--- src/rtl/mux_scanner.sv ---
// One-hot LED column mux scanner with enforced all-off dead time between selections.
// state | meaning: IDLE lines off, waiting for mode | DEAD all-off dead time toward mux_idx | ON line mux_idx driven
module mux_scanner #(
    parameter int NB_MUX   = 8,
    parameter int DEADTIME = 4,
    localparam int IDX_W   = $clog2(NB_MUX)
) (
    input  logic              clk,
    input  logic              nrst,
    input  logic              enable,
    input  logic [1:0]        mode,
    input  logic [NB_MUX-1:0] manual_sel,
    input  logic              column_ready,
    input  logic              position_sync,
    output logic [NB_MUX-1:0] mux_out,
    output logic [IDX_W-1:0]  mux_idx,
    output logic              mux_ready,
    output logic              frame_done,
    output logic              overrun
);

    localparam logic [1:0] MODE_AUTO = 2'b01;
    localparam logic [1:0] MODE_MAN  = 2'b10;
    localparam int         CNT_W     = (DEADTIME > 1) ? $clog2(DEADTIME) : 1;
    localparam logic [CNT_W-1:0] CNT_LOAD = CNT_W'(DEADTIME - 1);
    localparam logic [IDX_W-1:0] IDX_LAST = IDX_W'(NB_MUX - 1);
    localparam logic [NB_MUX-1:0] SEL_ONE = {{(NB_MUX-1){1'b0}}, 1'b1};

    typedef enum logic [1:0] {IDLE, DEAD, ON} state_t;

    state_t            state_q, state_d;
    logic [IDX_W-1:0]  idx_q, idx_d;
    logic [CNT_W-1:0]  cnt_q, cnt_d;
    logic              manual_q, manual_d;
    logic              sync_q, sync_d;
    logic [NB_MUX-1:0] mux_out_q, mux_out_d;
    logic              mux_ready_q, mux_ready_d;
    logic              frame_done_q, frame_done_d;
    logic              overrun_q, overrun_d;

    logic              sel_onehot;
    logic [IDX_W-1:0]  sel_pos;
    logic              sync_rise;
    logic              run_ok;

    always_comb begin
        sel_onehot = (manual_sel != '0) && ((manual_sel & (manual_sel - SEL_ONE)) == '0);
        sel_pos    = '0;
        for (int i = 0; i < NB_MUX; i++) begin
            if (manual_sel[i]) sel_pos = IDX_W'(i);
        end
    end

    assign sync_rise = position_sync && !sync_q;
    // A run stays valid only while the mode it was started in is still selected.
    assign run_ok    = enable && (manual_q ? (mode == MODE_MAN) : (mode == MODE_AUTO));

    always_comb begin
        state_d      = state_q;
        idx_d        = idx_q;
        cnt_d        = cnt_q;
        manual_d     = manual_q;
        sync_d       = position_sync;
        frame_done_d = 1'b0;
        overrun_d    = overrun_q;

        case (state_q)
            IDLE: begin
                if (enable && mode == MODE_AUTO) begin
                    state_d  = DEAD;
                    idx_d    = '0;
                    cnt_d    = CNT_LOAD;
                    manual_d = 1'b0;
                end else if (enable && mode == MODE_MAN && sel_onehot) begin
                    state_d  = DEAD;
                    idx_d    = sel_pos;
                    cnt_d    = CNT_LOAD;
                    manual_d = 1'b1;
                end
            end
            DEAD, ON: begin
                if (!run_ok) begin
                    state_d = IDLE;
                end else if (manual_q) begin
                    if (!sel_onehot) begin
                        state_d = IDLE;
                    end else if (sel_pos != idx_q) begin
                        state_d = DEAD;
                        idx_d   = sel_pos;
                        cnt_d   = CNT_LOAD;
                    end else if (state_q == DEAD) begin
                        if (cnt_q == '0) state_d = ON;
                        else             cnt_d   = cnt_q - 1'b1;
                    end
                end else if (sync_rise) begin
                    state_d = DEAD;
                    idx_d   = '0;
                    cnt_d   = CNT_LOAD;
                end else if (state_q == ON && column_ready) begin
                    state_d      = DEAD;
                    cnt_d        = CNT_LOAD;
                    idx_d        = (idx_q == IDX_LAST) ? '0 : idx_q + 1'b1;
                    frame_done_d = (idx_q == IDX_LAST);
                end else if (state_q == DEAD) begin
                    if (cnt_q == '0) state_d = ON;
                    else             cnt_d   = cnt_q - 1'b1;
                end
            end
            default: state_d = IDLE;
        endcase

        // A sync restart swallows a coincident column_ready without flagging it.
        if (!enable) begin
            overrun_d = 1'b0;
        end else if (mode == MODE_AUTO && column_ready && state_q != ON
                     && !(sync_rise && state_q != IDLE)) begin
            overrun_d = 1'b1;
        end

        mux_ready_d = (state_d == ON);
        mux_out_d   = (state_d == ON) ? (SEL_ONE << idx_d) : '0;
    end

    always_ff @(posedge clk) begin
        if (!nrst) begin
            state_q      <= IDLE;
            idx_q        <= '0;
            cnt_q        <= '0;
            manual_q     <= 1'b0;
            sync_q       <= 1'b0;
            mux_out_q    <= '0;
            mux_ready_q  <= 1'b0;
            frame_done_q <= 1'b0;
            overrun_q    <= 1'b0;
        end else begin
            state_q      <= state_d;
            idx_q        <= idx_d;
            cnt_q        <= cnt_d;
            manual_q     <= manual_d;
            sync_q       <= sync_d;
            mux_out_q    <= mux_out_d;
            mux_ready_q  <= mux_ready_d;
            frame_done_q <= frame_done_d;
            overrun_q    <= overrun_d;
        end
    end

    assign mux_out    = mux_out_q;
    assign mux_idx    = idx_q;
    assign mux_ready  = mux_ready_q;
    assign frame_done = frame_done_q;
    assign overrun    = overrun_q;

endmodule

--- config.mk ---
export PLATFORM = asap7
export DESIGN_NAME = mux_scanner
export DESIGN_NICKNAME = d
export VERILOG_FILES = /design/src/rtl/mux_scanner.sv
export SDC_FILE = /design/constraint.sdc
export NUM_CORES = 1
export LEC_CHECK = 0
export ABC_AREA = 1
export BUFFER_PORTS_ARGS = -buffer_cell BUFx4_ASAP7_75t_R
export CORE_UTILIZATION = 35
export CORNER = WC
export DETAILED_ROUTE_END_ITERATION = 8
export GPL_TIMING_DRIVEN = 0
export PLACE_DENSITY = 0.51
export SYNTH_ARGS = -nofsm -noshare
export SYNTH_HDL_FRONTEND = slang
export SYNTH_SLANG_ARGS = --single-unit
export TNS_END_PERCENT = 20
--- constraint.sdc ---
# times in ps, capacitances in fF
create_clock -name clk -period 640 [get_ports clk]
set_clock_uncertainty 5 [all_clocks]
set_input_delay 128 -clock clk [delete_from_list [all_inputs] [get_ports clk]]
set_output_delay 128 -clock clk [all_outputs]
set_load 2 [all_outputs]
==> impl_table.tex, run 1 <==
\begin{tabular}{lr}
\hline
Metric & Value \\
\hline
\multicolumn{2}{l}{\textbf{Outcome}} \\
\quad Result of the run & finished clean \\
\multicolumn{2}{l}{\textbf{Clock network}} \\
\quad Hold buffer count at CTS & 0 \\
\quad Number of sinks driven by the clock tree & 19 \\
\quad Worst-Skew Late Latency & 70 ps \\
\quad Gates resized, CTS repair & 0 \\
\quad Number of buffers between clock root and the deepest sink & 2 \\
\quad Clk root buf & BUFx2\_ASAP7\_75t\_R \\
\quad Clock tree from TritonCTS & built \\
\quad Setup Buffers After CTS & 0 \\
\quad Number of clock buffers inserted by TritonCTS & 3 \\
\quad H-Tree Level Count & 1 \\
\quad Clock slew at reported path FFs & 57 ps \\
\multicolumn{2}{l}{\textbf{Power and ir drop}} \\
\quad Peak supply drop & 0.000862 V \\
\quad LEAKAGE & between 0.3 and 0.4 uW \\
\quad Power density of the placed cells & between 2000 and 2500 nW/um2 \\
\quad Overall power consumption & 59.7 uW \\
\multicolumn{2}{l}{\textbf{STA}} \\
\quad Minimum period implied by the final worst setup slack & 519 ps \\
\quad Slew at the pin closest to its max-slew limit & between 100 and 150 ps \\
\quad Number of failing hold endpoints at the final stage & 0 \\
\quad Unrepaired setup endpoints after global routing & false \\
\quad Peak clock frequency supported by timing & around 1900 MHz \\
\quad Number of pins with negative max-slew slack in the final report & 0 \\
\quad Count of final setup violators & 0 \\
\quad Remaining max-slew budget at the tightest pin & 65.7\% \\
\quad Final-layout setup total negative slack & 0 ps \\
\quad Period Utilization, post-route & 81.2\% \\
\multicolumn{2}{l}{\textbf{Global route}} \\
\quad First-pass GRT wire length & 764 um \\
\quad Maximum number of pins on one net before global-route repair & 12 \\
\quad Via count of the first global-routing pass & around 1.6k \\
\quad Global route overflow & 0 \\
\quad Overall Global Routing Usage & 5.55\% \\
\multicolumn{2}{l}{\textbf{Cells and area}} \\
\quad Post-synthesis to final-layout area growth & 21.0\% \\
\quad Final Net Count & roughly 270 \\
\quad Most common cell after layout, fill and taps aside & INVx1\_ASAP7\_75t\_R \\
\quad Most frequent cells in the layout & INVx1\_ASAP7\_75t\_R, BUFx4\_ASAP7\_75t\_R, NAND2x1\_ASAP7\_75t\_R \\
\quad Inserted Diodes & 0 \\
\quad Proportion of layout cells with a drive suffix above 1 & between 20 and 30\% \\
\multicolumn{2}{l}{\textbf{Synth}} \\
\quad Cell taking the most area after synthesis & DFFHQNx1\_ASAP7\_75t\_R \\
\quad Flops \& latches, synth & 19 \\
\quad Mean Syn Cell Area & 0.109 um2 \\
\quad Synthesized instance count & between 200 and 250 \\
\quad Syn Nets & 234 \\
\quad Yosys cell types & 24 \\
\quad Most area-consuming cells after synthesis & DFFHQNx1\_ASAP7\_75t\_R, AOI21x1\_ASAP7\_75t\_R, NAND2x1\_ASAP7\_75t\_R \\
\quad Cell Area, Synth & approximately 24 um2 \\
\quad Sequential area share after synthesis & a little under a quarter \\
\quad Fraction of synthesized cell area taken by the top area cell type & 23.1\% \\
\quad YS warnings & 1 \\
\multicolumn{2}{l}{\textbf{Flow run}} \\
\quad Number of maximum-capacitance violations & 0 \\
\multicolumn{2}{l}{\textbf{Floorplanning}} \\
\quad I/O pin count & 29 \\
\quad Area enclosed by the die boundary & $\sim$110 um2 \\
\quad Starting utilization of the core area & 36.0\% \\
\quad Placement row count & 30 \\
\quad Core ar. & 66.5 um2 \\
\quad Die Wd & roughly 10 um \\
\quad Die Ht & 10.3 um \\
\multicolumn{2}{l}{\textbf{Detailed routing}} \\
\quad Via Count & around 1.7k \\
\quad Routed wire length & 456 um \\
\quad Violation count after the first detailed-routing iteration & 13 \\
\quad Wirelength per Cell & roughly 1.5 um \\
\quad Post-DRT Antenna Nets & 0 \\
\quad Drc violations & 0 \\
\quad Vias per Instance & 5.53 \\
\quad First-pass DRT Iterations & 2 \\
\multicolumn{2}{l}{\textbf{Critical path}} \\
\quad Sort of element at the end of the critical path & register \\
\quad Critical path data required time & 685 ps \\
\quad Kind of critical path & reg -> reg \\
\quad CP Max Fanout & 6 \\
\quad Worst path arrival time & 564 ps \\
\quad Type of element launching the critical path & register \\
\multicolumn{2}{l}{\textbf{Placement}} \\
\quad Final Wtd Congestion & 0.523 \\
\quad Total of buffers placed on input and output ports & 28 \\
\quad Detail Placement HPWL & 387 um \\
\multicolumn{2}{l}{\textbf{Min path}} \\
\quad Class of the worst hold path & in -> reg \\
\hline
\end{tabular}
==> Yosys cell counts (all sizes together) <==
library cell,number
INV,46
NAND2,31
NOR2,31
AOI21,21
DFFHQN,19
AO21,16
OAI21,14
AND2,10
AND3,8
OA21,6
OR3,4
BUF,3
NAND3,3
AOI211,2
NOR3,2
XOR2,2
AND5,1
==> power by group <==
group          switching, uW  internal (uW)
combinational           7.33           5.36
sequential             0.402           28.0
clock                   9.30           8.92
total                   17.0           42.2
==> state kept, by name (all words and copies together), names as in the netlist <==
register,flops
frame_done,1
mux_idx,3
mux_out,8
state_q,2
sync_q,1
cnt_q,2
manual_q,1
overrun,1
==> per-stage QoR <==
step / cells / util [%] / hold slack [ps] / instance area (um2) / worst slack (ps)
global route: 311 / 43.6 / 80.4 / 29.0 / 97.3
detailed placement: 307 / 43.0 / 110 / 28.6 / 84.2
finish: 311 / 43.6 / 86.1 / 29.0 / 121
global placement: 307 / 43.0 / 109 / 28.6 / 80.4
floorplan: 219 / - / 106 / 24.0 / 162
CTS: 311 / 43.6 / 82.9 / 29.0 / 122
==> layer usage <==
metal | vias up | GRT usage, % | wire length [um]
M6 | 0 | 0 | 0
M2 | 893 | 12.6 | 206
M3 | 58 | 11.3 | 218
M7 | - | 0 | 0
M4 | 17 | 1.61 | 19
M5 | 0 | 1.25 | 10
M1 | 751 | - | -
==> worst max-delay path, stage by stage (launching register included) <==
cell and delay, ps:
DFFHQNx1_ASAP7_75t_R 120, INVx2_ASAP7_75t_R 41, NOR2x2_ASAP7_75t_R 31, INVx1_ASAP7_75t_R 40, NAND2x2_ASAP7_75t_R 34, AND2x2_ASAP7_75t_R 40, AOI21x1_ASAP7_75t_R 20, OAI21x1_ASAP7_75t_R 45
NAND2x2_ASAP7_75t_R 33, INVx2_ASAP7_75t_R 19, NOR2x2_ASAP7_75t_R 25, NAND2x1_ASAP7_75t_R 25, NOR2x1_ASAP7_75t_R 18
==> cells by family after synthesis <==
logic type	synth area share (%)
AOI/OAI and AO/OA	26.9
xor gates and xnor gates	1.34
buffers and inverters	10.7
DFF	23.1
and+or+nand+nor	38.0
==> final cells by class <==
| type | count | area, um2 |
|---|---|---|
| clock buffer | 4 | 0.423 |
| buffer | 3 | 0.379 |
| timing repair buffer | 28 | 2.86 |
| tap | 60 | 1.75 |
| sequential | 19 | 5.54 |
| inverter | 46 | 2.17 |
| fill | 393 | 37.5 |
| multi-input combinational | 151 | 15.9 |
==> final timing paths <==
kind,slack [ps],startpoint,end,cells after the start
setup / recovery,121,state_q[0],mux_out[5],12
hold / removal,86,enable,overrun,2
setup reg to reg,121,state_q[0],mux_out[5],12
hold reg to reg,110,overrun,overrun,3
(Power assumes the default switching activity.)
==> run 2, diff against run 1 <==
--- a/config.mk
+++ b/config.mk
@@ -11,7 +11,7 @@
 export CORNER = WC
 export DETAILED_ROUTE_END_ITERATION = 8
 export GPL_TIMING_DRIVEN = 0
-export PLACE_DENSITY = 0.51
+export PLACE_DENSITY = 0.53
 export SYNTH_ARGS = -nofsm -noshare
 export SYNTH_HDL_FRONTEND = slang
 export SYNTH_SLANG_ARGS = --single-unit
==> constraint.sdc (replaced) <==
# times in ps, capacitances in fF
create_clock -name clk -period 420 [get_ports clk]
set_clock_uncertainty 5 [all_clocks]
set_input_delay 84 -clock clk [delete_from_list [all_inputs] [get_ports clk]]
set_output_delay 84 -clock clk [all_outputs]
set_load 2 [all_outputs]
==> run 2 against run 1 <==
- the flow now finishes with violations (negative setup slack)
- maximum frequency rose by 14%
- design area increased by 6.1%
- register-to-register slack got worse by 160 ps
- utilization grew 2.7 points
- cell count increased by 5.1%
- total power is 43% higher
- die area is the same
- sequential share of layout area shrank 1.0 points
- clock-buffer cell count unchanged
- non-clock buffer count grew 16
- highest routed layer unchanged
==> impl_table.tex, run 2 (synthesis gave the netlist of run 1 again) <==
\begin{tabular}{lr}
\hline
Metric & Value \\
\hline
\multicolumn{2}{l}{\textbf{Floorplanning}} \\
\quad Core ar. & 66.5 um2 \\
\quad Placement row count & 30 \\
\quad Area enclosed by the die boundary & 106 um2 \\
\quad Die Wd & about 10 um \\
\quad I/O pin count & 29 \\
\quad Die Ht & 10.3 um \\
\quad Starting utilization of the core area & 36.0\% \\
\multicolumn{2}{l}{\textbf{STA}} \\
\quad Period Utilization, post-route & 109\% \\
\quad Number of pins with negative max-slew slack in the final report & 0 \\
\quad Unrepaired setup endpoints after global routing & true \\
\quad Slew at the pin closest to its max-slew limit & 101 ps \\
\quad Number of failing hold endpoints at the final stage & 0 \\
\quad Peak clock frequency supported by timing & roughly 2200 MHz \\
\quad Minimum period implied by the final worst setup slack & around 460 ps \\
\quad Count of final setup violators & 11 \\
\quad Setup ws final & -35.8 ps \\
\quad Remaining max-slew budget at the tightest pin & 68.6\% \\
\multicolumn{2}{l}{\textbf{Critical path}} \\
\quad Startpoint of the lowest-slack register-to-register path & state\_q[0] \\
\quad Worst path arrival time & 497 ps \\
\quad CP Max Fanout & 5 \\
\quad Type of element launching the critical path & register \\
\quad Critical path data required time & 461 ps \\
\quad Kind of critical path & reg -> reg \\
\quad Sort of element at the end of the critical path & register \\
\quad Worst setup path startpoint & state\_q[0] \\
\multicolumn{2}{l}{\textbf{Cells and area}} \\
\quad Inserted Diodes & 0 \\
\quad Most common cell after layout, fill and taps aside & INVx1\_ASAP7\_75t\_R \\
\quad Post-synthesis to final-layout area growth & 28.4\% \\
\quad Final Net Count & 283 \\
\quad Number of fillers in the final layout & 391 \\
\quad Max FFs per register & 8 \\
\quad Proportion of layout cells with a drive suffix above 1 & between 30\% and 40\% \\
\quad Most frequent cells in the layout & INVx1\_ASAP7\_75t\_R, BUFx4\_ASAP7\_75t\_R, NOR2x1\_ASAP7\_75t\_R \\
\quad Utilization after layout & 46.3\% \\
\multicolumn{2}{l}{\textbf{Clock network}} \\
\quad Number of buffers between clock root and the deepest sink & 2 \\
\quad Clk root buf & BUFx2\_ASAP7\_75t\_R \\
\quad Clock slew at reported path FFs & 54 ps \\
\quad H-Tree Level Count & 1 \\
\quad Worst-Skew Late Latency & 70 ps \\
\quad Number of clock buffers inserted by TritonCTS & 3 \\
\quad Number of sinks driven by the clock tree & 19 \\
\quad Clock tree from TritonCTS & built \\
\multicolumn{2}{l}{\textbf{Power and ir drop}} \\
\quad Switching pwr & 25.2 uW \\
\quad Part of the power in registers & between 50\% and 60\% \\
\quad Internal power & 59.5 uW \\
\quad Switching part of the total & 29.6\% \\
\quad LEAKAGE & roughly 0.43 uW \\
\quad Overall power consumption & 85.1 uW \\
\quad Clock network fraction of design power & 24.1\% \\
\quad Power density of the placed cells & around 2800 nW/um2 \\
\quad Peak supply drop & 0.00102 V \\
\quad Combinational fraction of design power & 25.2\% \\
\multicolumn{2}{l}{\textbf{Min path}} \\
\quad Class of the worst hold path & in -> reg \\
\quad Startpoint of the lowest-slack hold path & enable \\
\multicolumn{2}{l}{\textbf{Detailed routing}} \\
\quad Post-DRT Antenna Nets & 0 \\
\quad Wirelength per Cell & 1.43 um \\
\quad Violation count after the first detailed-routing iteration & 10 \\
\quad Via Count & around 1.8k \\
\quad Vias per Instance & 5.50 \\
\quad First-pass DRT Iterations & 3 \\
\quad Drc violations & 0 \\
\quad Routed wire length & 466 um \\
\multicolumn{2}{l}{\textbf{Placement}} \\
\quad Detail Placement HPWL & 380 um \\
\quad Final Wtd Congestion & 0.526 \\
\quad Total of buffers placed on input and output ports & 28 \\
\multicolumn{2}{l}{\textbf{Global route}} \\
\quad Maximum number of pins on one net before global-route repair & 11 \\
\quad First-pass GRT wire length & 780 um \\
\quad Overall Global Routing Usage & 5.58\% \\
\quad Global route overflow & 0 \\
\quad Via count of the first global-routing pass & 1778 \\
\multicolumn{2}{l}{\textbf{Outcome}} \\
\quad Result of the run & finished with violations \\
\quad Violated checks & negative setup slack \\
\multicolumn{2}{l}{\textbf{Flow run}} \\
\quad Number of maximum-capacitance violations & 0 \\
\hline
\end{tabular}
run 2: path summary, 6_finish.rpt:
kind                 to  slack (ps)  depth (start not counted)
max          mux_out[1]         -36                         12
min             overrun          43                          2
max reg2reg  mux_out[1]         -36                         12
min reg2reg     overrun         110                          3
run 2: metrics by stage:
| stage | hold slack (ps) | area, um2 | worst slack (ps) | TNS (ps) | instances |
|---|---|---|---|---|---|
| floorplan | 82.9 | 24.0 | -26.0 | -191 | 219 |
| global placement | 110 | 28.6 | -95.6 | -1068 | 307 |
| detailed placement | 111 | 28.6 | -93.7 | -1034 | 307 |
| CTS | 39.8 | 29.8 | -39.8 | -310 | 321 |
| global route | 39.0 | 30.7 | -55.2 | -521 | 327 |
| finish | 42.9 | 30.7 | -35.8 | -324 | 327 |
run 2: power groups by stage:
stage	registers [uW]	logic (uW)	clock network [uW]
2_1_floorplan	45.0	13.8	0
3_3_place_gp	45.1	19.8	0
3_5_place_dp	45.1	19.8	0
4_1_cts	43.2	20.4	21.3
5_1_grt	43.3	22.6	22.2
6_report	43.2	21.5	20.5
run 2: routing by layer:
| layer | wire (um) | global-route usage [%] |
|---|---|---|
| M7 | 0 | 0 |
| M6 | 0 | 0 |
| M5 | 12 | 1.29 |
| M4 | 27 | 1.68 |
| M3 | 234 | 11.6 |
| M2 | 191 | 12.3 |
run 2: layout make-up:
| cell class | instances | area [um2] | share of cell area (%) |
|---|---|---|---|
| well taps | 60 | 1.75 | 5.69 |
| flip-flops and latches | 19 | 5.55 | 18.1 |
| repair buffers | 44 | 4.27 | 13.9 |
| plain buffers | 3 | 0.379 | 1.23 |
| clock buffers | 4 | 0.292 | 0.948 |
| inverters | 46 | 2.26 | 7.35 |
| multi-input cells | 151 | 16.2 | 52.8 |
run 2: timing repair:
item | 4_1_cts | 5_1_grt
gates resized for setup | 5 | 11
pin swaps | 5 | 12
setup endpoints to repair | 13 | 13
hold buffers | 0 | 0
setup buffers | 10 | 7
run 2: worst max-delay path, cell delays in order (launching register included):
cell	delay, ps
DFFHQNx1_ASAP7_75t_R	100
INVx2_ASAP7_75t_R	32
NOR2x2_ASAP7_75t_R	28
INVx2_ASAP7_75t_R	24
NAND2x2_ASAP7_75t_R	25
AND2x2_ASAP7_75t_R	37
AOI21x1_ASAP7_75t_R	21
OAI21x1_ASAP7_75t_R	40
NAND2x2_ASAP7_75t_R	34
INVx2_ASAP7_75t_R	18
NOR2x2_ASAP7_75t_R	28
NAND2x2_ASAP7_75t_R	20
NOR2x1_ASAP7_75t_R	17
==> run 3, diff against run 2 <==
==> constraint.sdc (replaced) <==
# times in ps, capacitances in fF
create_clock -name clk -period 420 [get_ports clk]
set_clock_uncertainty 5 [all_clocks]
set_input_delay 21 -clock clk [delete_from_list [all_inputs] [get_ports clk]]
set_output_delay 21 -clock clk [all_outputs]
set_load 2 [all_outputs]
==> run 3 against run 2 <==
- the flow still finishes with violations (negative setup slack)
- sequential share of layout area down 0.17 points
- clock power barely moved
- critical path depth stayed put
- maximum frequency up 0.14%
- largest cell class unchanged
- highest routed layer unchanged
==> impl_table.tex, run 3 (synthesis gave the netlist of run 1 again) <==
\begin{tabular}{lr}
\hline
Metric & Value \\
\hline
\multicolumn{2}{l}{\textbf{Critical path}} \\
\quad Sort of element at the end of the critical path & register \\
\quad CP Cell Sequence & INVx2, NOR2x2, INVx2, NAND2x2, AND2x2, AOI21x1, OAI21x1, NAND2x2, INVx2, NOR2x2, NAND2x2, NOR2x1 \\
\quad Slowest cell on crit path & DFFHQNx1\_ASAP7\_75t\_R \\
\quad CP Max Fanout & 5 \\
\quad Critical path data required time & 461 ps \\
\quad Worst path arrival time & 496 ps \\
\quad Longest individual stage delay on the worst path & 98 ps \\
\quad Type of element launching the critical path & register \\
\quad Kind of critical path & reg -> reg \\
\multicolumn{2}{l}{\textbf{Power and ir drop}} \\
\quad Power density of the placed cells & around 2800 nW/um2 \\
\quad Combinational fraction of design power & 25.7\% \\
\quad Clock network fraction of design power & 24.0\% \\
\quad Part of the power in registers & 50.4\% \\
\quad Switching pwr & 25.4 uW \\
\quad Switching part of the total & 29.6\% \\
\quad Internal power & 59.9 uW \\
\quad LEAKAGE & 0.435 uW \\
\quad Overall power consumption & 85.7 uW \\
\quad Peak supply drop & 0.00103 V \\
\multicolumn{2}{l}{\textbf{Global route}} \\
\quad Maximum number of pins on one net before global-route repair & 11 \\
\quad Via count of the first global-routing pass & 1787 \\
\quad Overall Global Routing Usage & 5.61\% \\
\quad First-pass GRT wire length & $\sim$800 um \\
\quad Global route overflow & 0 \\
\multicolumn{2}{l}{\textbf{Outcome}} \\
\quad Violated checks & negative setup slack \\
\quad Result of the run & finished with violations \\
\multicolumn{2}{l}{\textbf{Detailed routing}} \\
\quad Drc violations & 0 \\
\quad Vias per Instance & 5.49 \\
\quad Violation count after the first detailed-routing iteration & 2 \\
\quad Post-DRT Antenna Nets & 0 \\
\quad Via Count & $\sim$1.8k \\
\quad Routed wire length & about 470 um \\
\quad Wirelength per Cell & approximately 1.4 um \\
\quad First-pass DRT Iterations & 3 \\
\multicolumn{2}{l}{\textbf{Placement}} \\
\quad Detail Placement HPWL & 380 um \\
\quad Total of buffers placed on input and output ports & 28 \\
\quad Final Wtd Congestion & 0.526 \\
\multicolumn{2}{l}{\textbf{Floorplanning}} \\
\quad Core ar. & approximately 66 um2 \\
\quad Starting utilization of the core area & 36.0\% \\
\quad Placement row count & 30 \\
\quad Area enclosed by the die boundary & 106 um2 \\
\quad I/O pin count & 29 \\
\quad Die Wd & about 10 um \\
\quad Die Ht & 10.3 um \\
\multicolumn{2}{l}{\textbf{Cells and area}} \\
\quad Max FFs per register & 8 \\
\quad Post-synthesis to final-layout area growth & 29.6\% \\
\quad Inserted Diodes & 0 \\
\quad Number of fillers in the final layout & 391 \\
\quad Most frequent cells in the layout & INVx1\_ASAP7\_75t\_R, BUFx4\_ASAP7\_75t\_R, NOR2x1\_ASAP7\_75t\_R \\
\quad Most common cell after layout, fill and taps aside & INVx1\_ASAP7\_75t\_R \\
\quad Final Net Count & 287 \\
\quad Proportion of layout cells with a drive suffix above 1 & 39.1\% \\
\multicolumn{2}{l}{\textbf{Clock network}} \\
\quad Number of clock buffers inserted by TritonCTS & 3 \\
\quad Clock slew at reported path FFs & 55 ps \\
\quad Worst-Skew Late Latency & 70 ps \\
\quad Clk root buf & BUFx2\_ASAP7\_75t\_R \\
\quad Clock tree from TritonCTS & built \\
\quad H-Tree Level Count & 1 \\
\quad Number of buffers between clock root and the deepest sink & 2 \\
\quad Number of sinks driven by the clock tree & 19 \\
\multicolumn{2}{l}{\textbf{STA}} \\
\quad Count of final setup violators & 11 \\
\quad Peak clock frequency supported by timing & 2200 MHz \\
\quad Number of pins with negative max-slew slack in the final report & 0 \\
\quad Final-layout setup total negative slack & -324 ps \\
\quad Remaining max-slew budget at the tightest pin & about 69\% \\
\quad Setup ws final & -35.2 ps \\
\quad Period Utilization, post-route & 108\% \\
\quad Number of failing hold endpoints at the final stage & 0 \\
\quad Unrepaired setup endpoints after global routing & true \\
\quad Minimum period implied by the final worst setup slack & around 460 ps \\
\quad Slew at the pin closest to its max-slew limit & 98.5 ps \\
\multicolumn{2}{l}{\textbf{Flow run}} \\
\quad Number of maximum-capacitance violations & 0 \\
\multicolumn{2}{l}{\textbf{Min path}} \\
\quad Class of the worst hold path & in -> reg \\
\hline
\end{tabular}
-- run 3: cell types whose count changed in the layout (fill, tap and decap cells not counted) --
cell,change
BUFx2_ASAP7_75t_R,+4
-- run 3: area by class of cell --
cell class / instances / area [um2] / area share, %
inverter: 46 / 2.26 / 7.28
sequential: 19 / 5.55 / 17.9
clock buffer: 4 / 0.292 / 0.939
timing repair buffer: 48 / 4.56 / 14.7
buffer: 3 / 0.379 / 1.22
tap: 60 / 1.75 / 5.64
multi-input combinational: 151 / 16.2 / 52.3
-- run 3: path summary, 6_finish.rpt --
kind	from	to	slack, ps	depth (start not counted)
min	nrst	state_q[0]	16	3
max	state_q[0]	mux_out[1]	-35	12
max reg2reg	state_q[0]	mux_out[1]	-35	12
min reg2reg	cnt_q[0]	cnt_q[0]	111	2
-- run 3: critical path, delay by kind of cell (launching register included) --
| kind | cells | cell delay [ps] |
|---|---|---|
| flip-flops | 1 | 98 |
| AND/OR/NAND/NOR | 7 | 190 |
| AO/OA/AOI/OAI | 2 | 60 |
| buffers and inverters | 3 | 74 |
-- run 3: through the flow --
stage / cells / utilization, % / hold WS [ps] / instance area (um2) / worst slack [ps]
after floorplan: 219 / - / 19.9 / 24.0 / -26.0
after global placement: 307 / 43.0 / 65.2 / 28.6 / -68.8
after detailed placement: 307 / 43.0 / 64.3 / 28.6 / -66.9
after CTS: 326 / 45.4 / 11.8 / 30.2 / -39.8
after global routing: 331 / 46.7 / 11.8 / 31.0 / -54.2
final: 331 / 46.7 / 15.6 / 31.0 / -35.2
-- run 3: power by group through the flow --
stage	clock, uW	combinational, uW	sequential (uW)
after global placement	0	19.8	45.1
final	20.5	22.0	43.2
after CTS	21.3	20.9	43.2
after floorplan	0	13.8	45.0
after detailed placement	0	19.8	45.1
after global routing	22.2	23.1	43.3
-- run 3: repair_timing --
action                     4_1_cts  5_1_grt
hold endpoints to repair         5        0
resized for setup                5       11
setup buffers                   10        6
hold buffers                     5        0
setup endpoints to repair       13       13
pin swaps                        5       12
-- run 3: layer usage --
metal / global-route usage, % / vias up / share of wire (%) / wire length, um
M7: 0 / - / 0 / 0
M6: 0 / 0 / 0 / 0
M5: 1.29 / 0 / 2.6 / 12
M4: 1.61 / 16 / 5.6 / 26
M3: 11.7 / 59 / 51 / 236
M2: 12.4 / 950 / 41 / 191
M1: - / 791 / - / -
